`src/rtl/mmio_led_timer.sv`:
```
// Memory-mapped LED/RGB PWM duty register plus free-running microsecond and millisecond timers.
// Occupies 12 bytes at BASE_ADDR; load data and the hit flag are registered.
module mmio_led_timer #(
    parameter int unsigned CLK_FREQ_HZ = 12000000,
    parameter logic [31:0] BASE_ADDR   = 32'hFFFFFFF4
) (
    input  logic        clk,
    input  logic        reset,
    input  logic [2:0]  funct3,
    input  logic        dmem_wren,
    input  logic [31:0] dmem_address,
    input  logic [31:0] dmem_data_in,
    output logic [31:0] dmem_data_out,
    output logic        hit,
    output logic        led,
    output logic        red,
    output logic        green,
    output logic        blue
);

    localparam logic [31:0] PrescaleMax = 32'(CLK_FREQ_HZ / 1000000 - 1);

    logic [31:0]      offset;
    logic             in_range;
    logic [1:0]       word_sel;
    logic [1:0]       lane;
    logic [3:0]       byte_en;
    logic [31:0]      wr_data;
    logic [31:0]      duty_q, duty_d;
    logic [31:0]      rd_word, rd_shift, rd_ext;
    logic [31:0]      dout_q;
    logic             hit_q;
    logic [7:0]       pwm_cnt_q;
    logic [3:0][7:0]  shadow_q;
    logic [3:0]       pwm_d, pwm_q;
    logic [31:0]      presc_q;
    logic [9:0]       us_sub_q;
    logic [31:0]      us_q, ms_q;
    logic             presc_tc, sub_tc;

    // Subtract first so the range test cannot overflow at the top of the address space.
    assign offset   = dmem_address - BASE_ADDR;
    assign in_range = (dmem_address >= BASE_ADDR) && (offset < 32'd12);
    assign word_sel = offset[3:2];
    assign lane     = dmem_address[1:0];
    assign wr_data  = dmem_data_in << {lane, 3'b000};

    always_comb begin
        byte_en = 4'b0000;
        case (funct3[1:0])
            2'b00:   byte_en = 4'b0001 << lane;
            2'b01:   byte_en = lane[0] ? 4'b0000 : (4'b0011 << lane);
            2'b10:   byte_en = (lane == 2'b00) ? 4'b1111 : 4'b0000;
            default: byte_en = 4'b0000;
        endcase
        if (!(dmem_wren && in_range && (word_sel == 2'd2))) begin
            byte_en = 4'b0000;
        end
    end

    always_comb begin
        duty_d = duty_q;
        for (int i = 0; i < 4; i++) begin
            if (byte_en[i]) begin
                duty_d[8*i +: 8] = wr_data[8*i +: 8];
            end
        end
    end

    always_comb begin
        rd_word = 32'd0;
        case (word_sel)
            2'd0:    rd_word = us_q;
            2'd1:    rd_word = ms_q;
            2'd2:    rd_word = duty_q;
            default: rd_word = 32'd0;
        endcase
    end

    assign rd_shift = rd_word >> {lane, 3'b000};

    always_comb begin
        rd_ext = 32'd0;
        case (funct3)
            3'b000:  rd_ext = {{24{rd_shift[7]}}, rd_shift[7:0]};
            3'b001:  rd_ext = {{16{rd_shift[15]}}, rd_shift[15:0]};
            3'b010:  rd_ext = rd_shift;
            3'b100:  rd_ext = {24'd0, rd_shift[7:0]};
            3'b101:  rd_ext = {16'd0, rd_shift[15:0]};
            default: rd_ext = 32'd0;
        endcase
    end

    always_ff @(posedge clk or negedge reset) begin
        if (!reset) begin
            duty_q <= 32'd0;
            dout_q <= 32'd0;
            hit_q  <= 1'b0;
        end else begin
            duty_q <= duty_d;
            dout_q <= in_range ? rd_ext : 32'd0;
            hit_q  <= in_range;
        end
    end

    // Shadows sample the old duty on the wrap edge so a period is never cut short.
    always_comb begin
        pwm_d = 4'b0000;
        for (int i = 0; i < 4; i++) begin
            pwm_d[i] = (shadow_q[i] == 8'hFF) || (pwm_cnt_q < shadow_q[i]);
        end
    end

    always_ff @(posedge clk or negedge reset) begin
        if (!reset) begin
            pwm_cnt_q <= 8'd0;
            shadow_q  <= '0;
            pwm_q     <= 4'b0000;
        end else begin
            pwm_cnt_q <= pwm_cnt_q + 8'd1;
            if (pwm_cnt_q == 8'hFF) begin
                shadow_q <= duty_q;
            end
            pwm_q <= pwm_d;
        end
    end

    assign presc_tc = (presc_q == PrescaleMax);
    assign sub_tc   = (us_sub_q == 10'd999);

    always_ff @(posedge clk or negedge reset) begin
        if (!reset) begin
            presc_q  <= 32'd0;
            us_sub_q <= 10'd0;
            us_q     <= 32'd0;
            ms_q     <= 32'd0;
        end else if (presc_tc) begin
            presc_q  <= 32'd0;
            us_q     <= us_q + 32'd1;
            us_sub_q <= sub_tc ? 10'd0 : us_sub_q + 10'd1;
            if (sub_tc) begin
                ms_q <= ms_q + 32'd1;
            end
        end else begin
            presc_q <= presc_q + 32'd1;
        end
    end

    assign dmem_data_out = dout_q;
    assign hit           = hit_q;
    assign led           = pwm_q[3];
    assign red           = pwm_q[2];
    assign green         = pwm_q[1];
    assign blue          = pwm_q[0];

endmodule

```
`config.mk`:
```
export PLATFORM = ihp-sg13g2
export DESIGN_NAME = mmio_led_timer
export DESIGN_NICKNAME = d
export VERILOG_FILES = /design/src/rtl/mmio_led_timer.sv
export SDC_FILE = /design/constraint.sdc
export NUM_CORES = 1
export LEC_CHECK = 0
export BUFFER_PORTS_ARGS = -buffer_cell sg13g2_buf_2
export CORE_ASPECT_RATIO = 1.1
export CORE_UTILIZATION = 40
export CTS_CLUSTER_SIZE = 8
export DETAILED_ROUTE_END_ITERATION = 6
export GPL_TIMING_DRIVEN = 0
export PLACE_DENSITY = 0.68
export SYNTH_ARGS = -nofsm -noshare
export SYNTH_HDL_FRONTEND = slang
export SYNTH_SLANG_ARGS = --single-unit
```
`constraint.sdc`:
```
create_clock -name clk -period 1.92 [get_ports clk]
set_input_delay 0.192 -clock clk [delete_from_list [all_inputs] [get_ports clk]]
set_output_delay 0.192 -clock clk [all_outputs]
set_load 0.01 [all_outputs]
```
==> run summary, run 1 <==
The pre-CTS setup slack is -0.5504 ns. The largest family of logic cells by synthesized area is simple AND/OR/NAND/NOR gates. The chip height is between 200 and 300 µm.

The cell-internal power is between 8 and 9 mW. Global routing consumed, on the Metal4 layer, 1.000% of the routing resources. After Yosys synthesis, and, or, nand and nor cells account for between 10% and 20% of the synthesized area. The average detailed-routed wire length per instance came out at about 34 µm.

The slowest cell on the critical path is dfrbpq_1. The setup clock skew after layout came out at 0.02201 ns. The vias per cell is between 6 and 7. The worst-case IR drop observed on VDD is 7.110 mV. The signal on the critical path passes through nor4_1 -> nand4_1 -> buf_2 -> nor3_2 -> buf_8 -> buf_2 -> buf_2 -> buf_2 -> buf_2 -> nand3_1 -> o21ai_1. The net count after synthesis is ~1200. The share of total power consumed by net switching is 14.79%. The critical path contains buffers and inverters numbering 6 combined. The number of distinct library cells after synthesis came out at 32. The via count of the first global-routing pass is 8732. Hold timing on the final database bottoms out at a slack of around 0.12 ns. The count of state elements after synthesis came out at 215. The worst setup path endpoint is us_sub_q[7]. The final critical path takes up 92.20% of the cycle. The worst setup path is of the reg2reg kind. The share of final-layout standard cells stronger than drive strength 1 came out at 14.63%. The worst-path maximum fanout is 8.

TritonCTS built the clock tree. Setup violations remaining at the end of the flow were counted as 0. Clock-pin slew was measured on the worst setup and hold paths at about 0.030 ns. After synthesis, the most frequently instantiated cells are dfrbpq_1 (215), mux2_1 (112), xnor2_1 (83).

The count of warnings emitted by yosys came out at 1. STA classifies the critical path endpoint as a register. The Metal2 routing resource usage after global routing is 22.26%. The endpoint identified for the worst register-to-register timing path is us_sub_q[7].

The fmax is 0.5649 GHz. The number of H-tree levels came out at 2. The layer with the highest usage is Metal2. The critical path launch point type is a register. The overall via count from detail_route is approximately 9000. In the synthesized netlist, mux cells make up about 10% of the area. The startpoint identified for the worst register-to-register timing path is presc_q[9].

The combined global-route utilization of all metal layers is 8.455%. The maximum root-to-sink buffer count came out at 3. The tree is rooted in a buf_8. The final count of pins violating max slew came to 0. The number of design rule violations left after detail routing is 0. The relative slew slack came out at 81.55%. The dominant synthesized flop cell is dfrbpq_1. The final layout contains 1382 nets. In this run the worst setup path begins at presc_q[9]. The required time of the critical path is 2.09 ns. The number of antenna violations at the first check in global routing is 0.

The share of Yosys cell area claimed by the top area cell type came out at 52.04%. The clock network latency to the later pin of the worst-skew pair came out at 0.32 ns. The starting density of the core came out at 40.34%. The floorplan die area is 67590 µm². The fraction of synthesized cell area in xor and xnor cells came out at 7.745%.

The logic depth of the worst register-to-register path is 11. For this run, global-route usage on Metal3 was measured as a little under an eighth. The depth of the worst hold-timing path came out at 2.

The area of the core came out at 50170 µm². The iteration count of the initial detailed-routing pass is 5. Global routing finished with a remaining overflow of 0. The part of the Yosys area used for sequential elements came out at 52.04%. The number of hold-slack violations in the final timing report came out at 0. Among the stages of the critical path, the cell type that occurs most often is buf_2. Max-cap violations in this run came to 0. The worst min-delay path category is in2reg. The number of max-fanout violations in the final report came to 0. The final critical-path required period is around 1.8 ns. The actual slew at the worst max-slew pin came out at ~0.46 ns. The number of DRC markers in iteration 0 is 752. Entering global routing, the biggest net connects 9 pins. The HPWL after detailed placement is ~36 mm. The share of total power dissipated in the clock network is 35.8%. The logic depth of the worst setup path including buffers is 11. The critical path arrival is a little under 2 ns. The flow ran to the end, and the final reports show no timing, DRC or antenna violations. The width of the die came out at 249.5 µm.

The total wire length came out at 44.23 mm. The global-route wire length before repair is 65.04 mm. The synthesized instance count is 1090. The routability congestion estimate came out at 0.5298. Ranked by total cell area, the synthesized netlist is headed by dfrbpq_1 (52%), mux2_1 (10%), xnor2_1 (6.0%), o21ai_1 (3.0%), nand4_1 (2.7%). The number of nets still failing antenna checks after routing is 0. The number of buffers added by the clock tree synthesis step is 32. Combinational cells account for 3.4% of the total power. The mean cell area of the mapped netlist came out at 18.57 µm². The standard-cell row count is between 60 and 70. The cell area after technology mapping came out at 20240 µm².

Setup repair after global routing left no endpoint under its margin. The CTS sink count is ~220. The well tap count is 0. The growth of design area from synthesis to finish came out at 14.76%. The cell taking the most area after synthesis is dfrbpq_1. In this run the count of I/O pins placed on the die edge is 107. In this run the power density over the cells is roughly 430 nW/µm². The worst path setup slack after routing is about 0.15 ns. The compound-gate portion of the synthesized area came out at 8.894%. The total inserted antenna cells is 0. Sequential cells burn ~60% of the power.

Summed over all cells, the static leakage comes to 1824 nW. The sum of negative setup slack came out at 0 ns. Input and output buffers added on the ports amount to 101. The reg-to-reg setup timing slack came out at around 0.15 ns.

The worst stage delay on the critical path came out at 0.22 ns. Broken down by cell family, the worst path's largest delay share belongs to buffers and inverters. The most common cell in the synthesized netlist is dfrbpq_1. The total net switching power came out at between 1 and 1.5 mW.
==> metrics by stage <==
stage          area [µm²]  total power [mW]  std cells  util [%]
6_report            23230             9.947       1312     46.30
5_1_grt             23230             10.16       1312     46.30
4_1_cts             23210             9.971       1311     46.26
3_5_place_dp        21740             6.430       1271     43.33
3_3_place_gp        21160             6.428       1191     42.17
2_1_floorplan       20240             6.241       1090         -
==> cell type report <==
class	count	area, µm²
Buffer	80	725.8
Multi-Input combinational cell	763	8822
Clock inverter	1	5.443
Timing Repair Buffer	189	1588
Clock buffer	33	1388
Fill cell	2881	26940
Inverter	31	168.7
Sequential cell	215	10530
==> how the worst min path moves through the flow <==
stage | startpoint | to | slack [ns]
after floorplan | us_q[31] | us_q[31] | 0.26
after global placement | presc_q[1] | presc_q[1] | 0.27
after detailed placement | presc_q[31] | presc_q[31] | 0.28
after CTS | dmem_data_in[0] | duty_q[0] | 0.1
after global routing | dmem_data_in[0] | duty_q[0] | 0.09
final | dmem_data_in[0] | duty_q[0] | 0.12
==> power groups by stage <==
stage	logic [mW]	clock network, mW	registers (mW)
after CTS	0.334	3.59	6.05
after global placement	0.295	0	6.13
final	0.337	3.56	6.05
after floorplan	0.139	0	6.10
after detailed placement	0.333	0	6.10
after global routing	0.362	3.75	6.04
==> worst register-to-register path, stage delays in order, from the launching register on <==
cell	delay (ns)
dfrbpq_1	0.22
nor4_1	0.19
nand4_1	0.12
buf_2	0.12
nor3_2	0.12
buf_8	0.11
buf_2	0.09
buf_2	0.14
buf_2	0.16
buf_2	0.16
nand3_1	0.11
o21ai_1	0.11
==> logic make-up (layout without fill, tap and decap cells) <==
group | after synthesis | in the layout
mux | 112 | 112
buf+inv | 112 | 334
flops | 215 | 215
compound gates | 179 | 179
xor+xnor | 108 | 108
simple gates | 364 | 364
==> cell usage in the layout, fill, tap and decap left out, types with 25 or more instances in the layout <==
| master | netlist | final |
|---|---|---|
| nand4_1 | 51 | 51 |
| xor2_1 | 25 | 25 |
| nand2_1 | 73 | 73 |
| inv_1 | 31 | 32 |
| o21ai_1 | 66 | 66 |
| buf_1 | 45 | 122 |
| a21oi_1 | 50 | 50 |
| a22oi_1 | 41 | 41 |
| dfrbpq_1 | 215 | 215 |
| mux2_1 | 112 | 112 |
| buf_16 | 0 | 28 |
| nor2b_1 | 25 | 25 |
| nand3_1 | 45 | 45 |
| buf_2 | 28 | 138 |
| xnor2_1 | 83 | 83 |
| nor2_1 | 62 | 60 |
==> registers in the layout (all words and copies together) (netlist names) <==
register	count
shadow_q	32
pwm_q	4
presc_q	32
duty_q	32
dmem_data_out	32
us_q	32
ms_q	32
pwm_cnt_q	8
hit	1
us_sub_q	10
==> metal layers <==
metal / wire, µm / vias to the layer above / share of wire, %
Metal5: 24 / - / 0.054
Metal4: 3553 / 7 / 8.0
Metal3: 17280 / 374 / 39
Metal2: 23370 / 4156 / 53
Metal1: - / 4474 / -
==> what timing repair did <==
action	CTS	global route
pin swaps	4	2
hold buffers	0	0
setup endpoints to repair	57	23
gates resized for setup	3	5
setup buffers	6	2
(Power assumes the default switching activity.)
==> run 2: changes to the inputs <==
- SETUP_SLACK_MARGIN: default -> 0.5
- clock period: 1.92 -> 1.9 ns (I/O delays scaled with it)
==> run 2 against run 1 <==
  * Cell count is 8.9% higher
  * Global-route usage is 0.29 points higher
  * Combinational power is 5% higher
  * Clock power is 1% higher
  * Clock skew is 0.011 ns lower
  * Power is 1.4% higher
  * Sequential power is 1% higher
  * Worst setup slack better by 0.16 ns
==> run summary, run 2 (synthesis results as in run 1) <==
For this design the top-level I/O count stands at 107. The worst-path maximum fanout is 8. The count of input and output buffers is ~100. After the last flow step, the layout net total stands at 1499. The hold buffer count at CTS is 0.

The run finished with clean final reports. The sum of negative setup slack came out at 0 ns. The number of hold-slack violations in the final timing report is 0. Setup repair after global routing could not meet its margin everywhere. The area of the core is 50170 µm². Dividing the detail-routed via count by the number of cells gives 6.721. The actual slew at the worst max-slew pin came out at ~0.45 ns. The remaining global-route overflow came out at 0. The number of H-tree levels is 2. On the worst path, the slowest cell contributes a delay of 0.17 ns. The clock transition at the registers of the reported paths came out at 0.03 ns. The number of nets still failing antenna checks after routing came out at 0. The highest ir drop seen on vdd is 13.31 mV. Relative to the synthesized area, the layout overhead comes to 26.70%. STA puts the critical path data required time at between 2 and 2.5 ns. In this run the tightest slew margin relative to its limit is 82.12%. The well tap count came out at 0. After detailed routing, the average wire length per cell comes to around 32 µm. The signal on the critical path passes through buf_1 -> buf_2 -> nand4_1 -> buf_1 -> buf_2 -> buf_1 -> buf_1 -> buf_1 -> buf_1 -> buf_1 -> buf_1 -> buf_1 -> buf_1 -> buf_1 -> xnor2_1. The routability congestion estimate is 0.5188. Setup violations remaining at the end of the flow were counted as 0. STA classifies the critical path startpoint as a register. The via count of the first global-routing pass is 9098. The routed length on Metal2 came out at around 24 mm.

The post-route non-filler standard cell count is 1429. The global-route wire length before repair came out at 67.98 mm. After detailed routing, the total wire length is between 40 and 50 mm. The CTS tree is done. The worst min-delay path category is in2reg. At the later pin of the worst-skew pair, clock insertion delay measures 0.31 ns. Detailed routing placed a total of around 4.7 mm of wire on Metal4.

The number of max-fanout violations in the final report came to 0. The number of fill cells in the layout came out at 2683. The setup clock skew after layout came out at approximately 0.011 ns. The floorplan die area is 67590 µm². The starting density of the core came out at 40.34%. The part of the cycle the worst path needs came out at 83.92%.

The count of maximum capacitance violations is 0. The critical path capture point type is a register. Global routing used 8.748% of the available tracks across all layers. Hold timing on the final database bottoms out at a slack of 0.1167 ns. The CTS sink count is 215.

The slowest cell on the critical path is dfrbpq_1. Leaving out fill and tap cells, the most frequent cell in the layout is dfrbpq_1. For this run, design rule violations remaining after detail routing come to 0.

The chip height is roughly 270 µm. The iteration count of the initial detailed-routing pass is 5. Counting stages on the worst path, the most repeated cell is buf_1.

The detailed placement HPWL is 35.42 mm. The critical path arrival is 1.78 ns. The total inserted antenna cells came out at 0. The width of the die came out at 249.5 µm. The number of DRC markers in iteration 0 came out at 669. The overall via count from detail_route is 9604. The worst setup path is of the reg2reg kind.

The buffer type at the clock tree root is buf_8. The reported leakage power came out at 1738 nW. The number of placed instances, taps included came out at 1272. The power per unit of standard cell area came out at approximately 390 nW/µm². Based on the critical path, the design can be clocked at up to 0.6271 GHz.

The final count of pins violating max slew was 0. The maximum root-to-sink buffer count came out at 3. The largest net degree at the start of global routing is 9. In this run the register-to-register setup slack is approximately 0.31 ns. The number of buffers added by the clock tree synthesis step is 32.

The final critical-path required period came out at 1.595 ns. In this run the core area contains 62 standard-cell rows. The number of antenna violations at the first check in global routing came out at 0. The length of routed Metal3 wiring came out at 17.24 mm. The library cells used most frequently in the layout, excluding fill and tap cells, are dfrbpq_1 (192), buf_1 (172), buf_2 (147), mux2_1 (111), xnor2_1 (83). The share of final-layout standard cells stronger than drive strength 1 came out at roughly a quarter.
-- run 2: changes by cell type in the layout (fill, tap and decap cells not counted), moves of 23 or more --
cell | before | now
buf_8 | 10 | 43
nand2_1 | 73 | 33
buf_1 | 122 | 172
dfrbpq_2 | 0 | 23
nand2_2 | 1 | 41
dfrbpq_1 | 215 | 192
-- run 2: timing repair --
action                     4_1_cts  5_1_grt
setup endpoints to repair      165      180
resized for setup              122      114
setup buffers                   66       57
pin swaps                       59       50
-- run 2: worst max-delay path: cells and delay by family (launching register included) --
kind / cells / cell delay (ns)
buffers and inverters: 13 / 1.08
DFF: 1 / 0.17
and+or+nand+nor: 1 / 0.14
xor gates and xnor gates: 1 / 0.08
-- run 2: final timing paths --
check                                     start           end  cells past startpoint
worst min-delay path            dmem_data_in[2]     duty_q[2]                      2
worst min register to register       presc_q[0]    presc_q[0]                      1
worst max-delay path               pwm_cnt_q[5]  pwm_cnt_q[7]                     15
min in group asynchronous                 reset   presc_q[30]                      3
worst max register to register     pwm_cnt_q[5]  pwm_cnt_q[7]                     15
max in group asynchronous                 reset   us_sub_q[0]                      6
-- run 2: power by group --
group / switching (mW) / internal (mW)
clock: 1.29 / 2.32
combinational: 0.214 / 0.141
sequential: 0.00000000291 / 6.11
total: 1.50 / 8.58
-- run 2: metal layers --
layer / track usage, % / share of wire (%) / vias to the layer above
Metal5: 0 / 0.022 / -
Metal4: 1.424 / 10 / 6
Metal1: - / - / 4713
Metal2: 23.11 / 53 / 4398
Metal3: 11.77 / 37 / 487
-- run 2: through the flow --
step           worst slack [ns]  total power, mW  util [%]  instance area [µm²]
2_1_floorplan            0.4943            6.306         -                20240
3_3_place_gp             -1.143            6.497     42.17                21160
3_5_place_dp            -0.5448            6.500     43.34                21750
4_1_cts                  0.3512            10.08     48.78                24470
5_1_grt                  0.2191            10.29     51.12                25650
6_report                 0.3054            10.08     51.12                25650
-- run 2: layout make-up --
| class | instances | area (µm²) | area share [%] |
|---|---|---|---|
| plain buffers | 81 | 1092 | 4.259 |
| flip-flops and latches | 215 | 10570 | 41.23 |
| repair buffers | 305 | 3331 | 12.99 |
| multi-input cells | 763 | 9087 | 35.43 |
| clock inverters | 1 | 5.443 | 0.02122 |
| clock buffers | 33 | 1388 | 5.412 |
| inverters | 31 | 168.7 | 0.6579 |
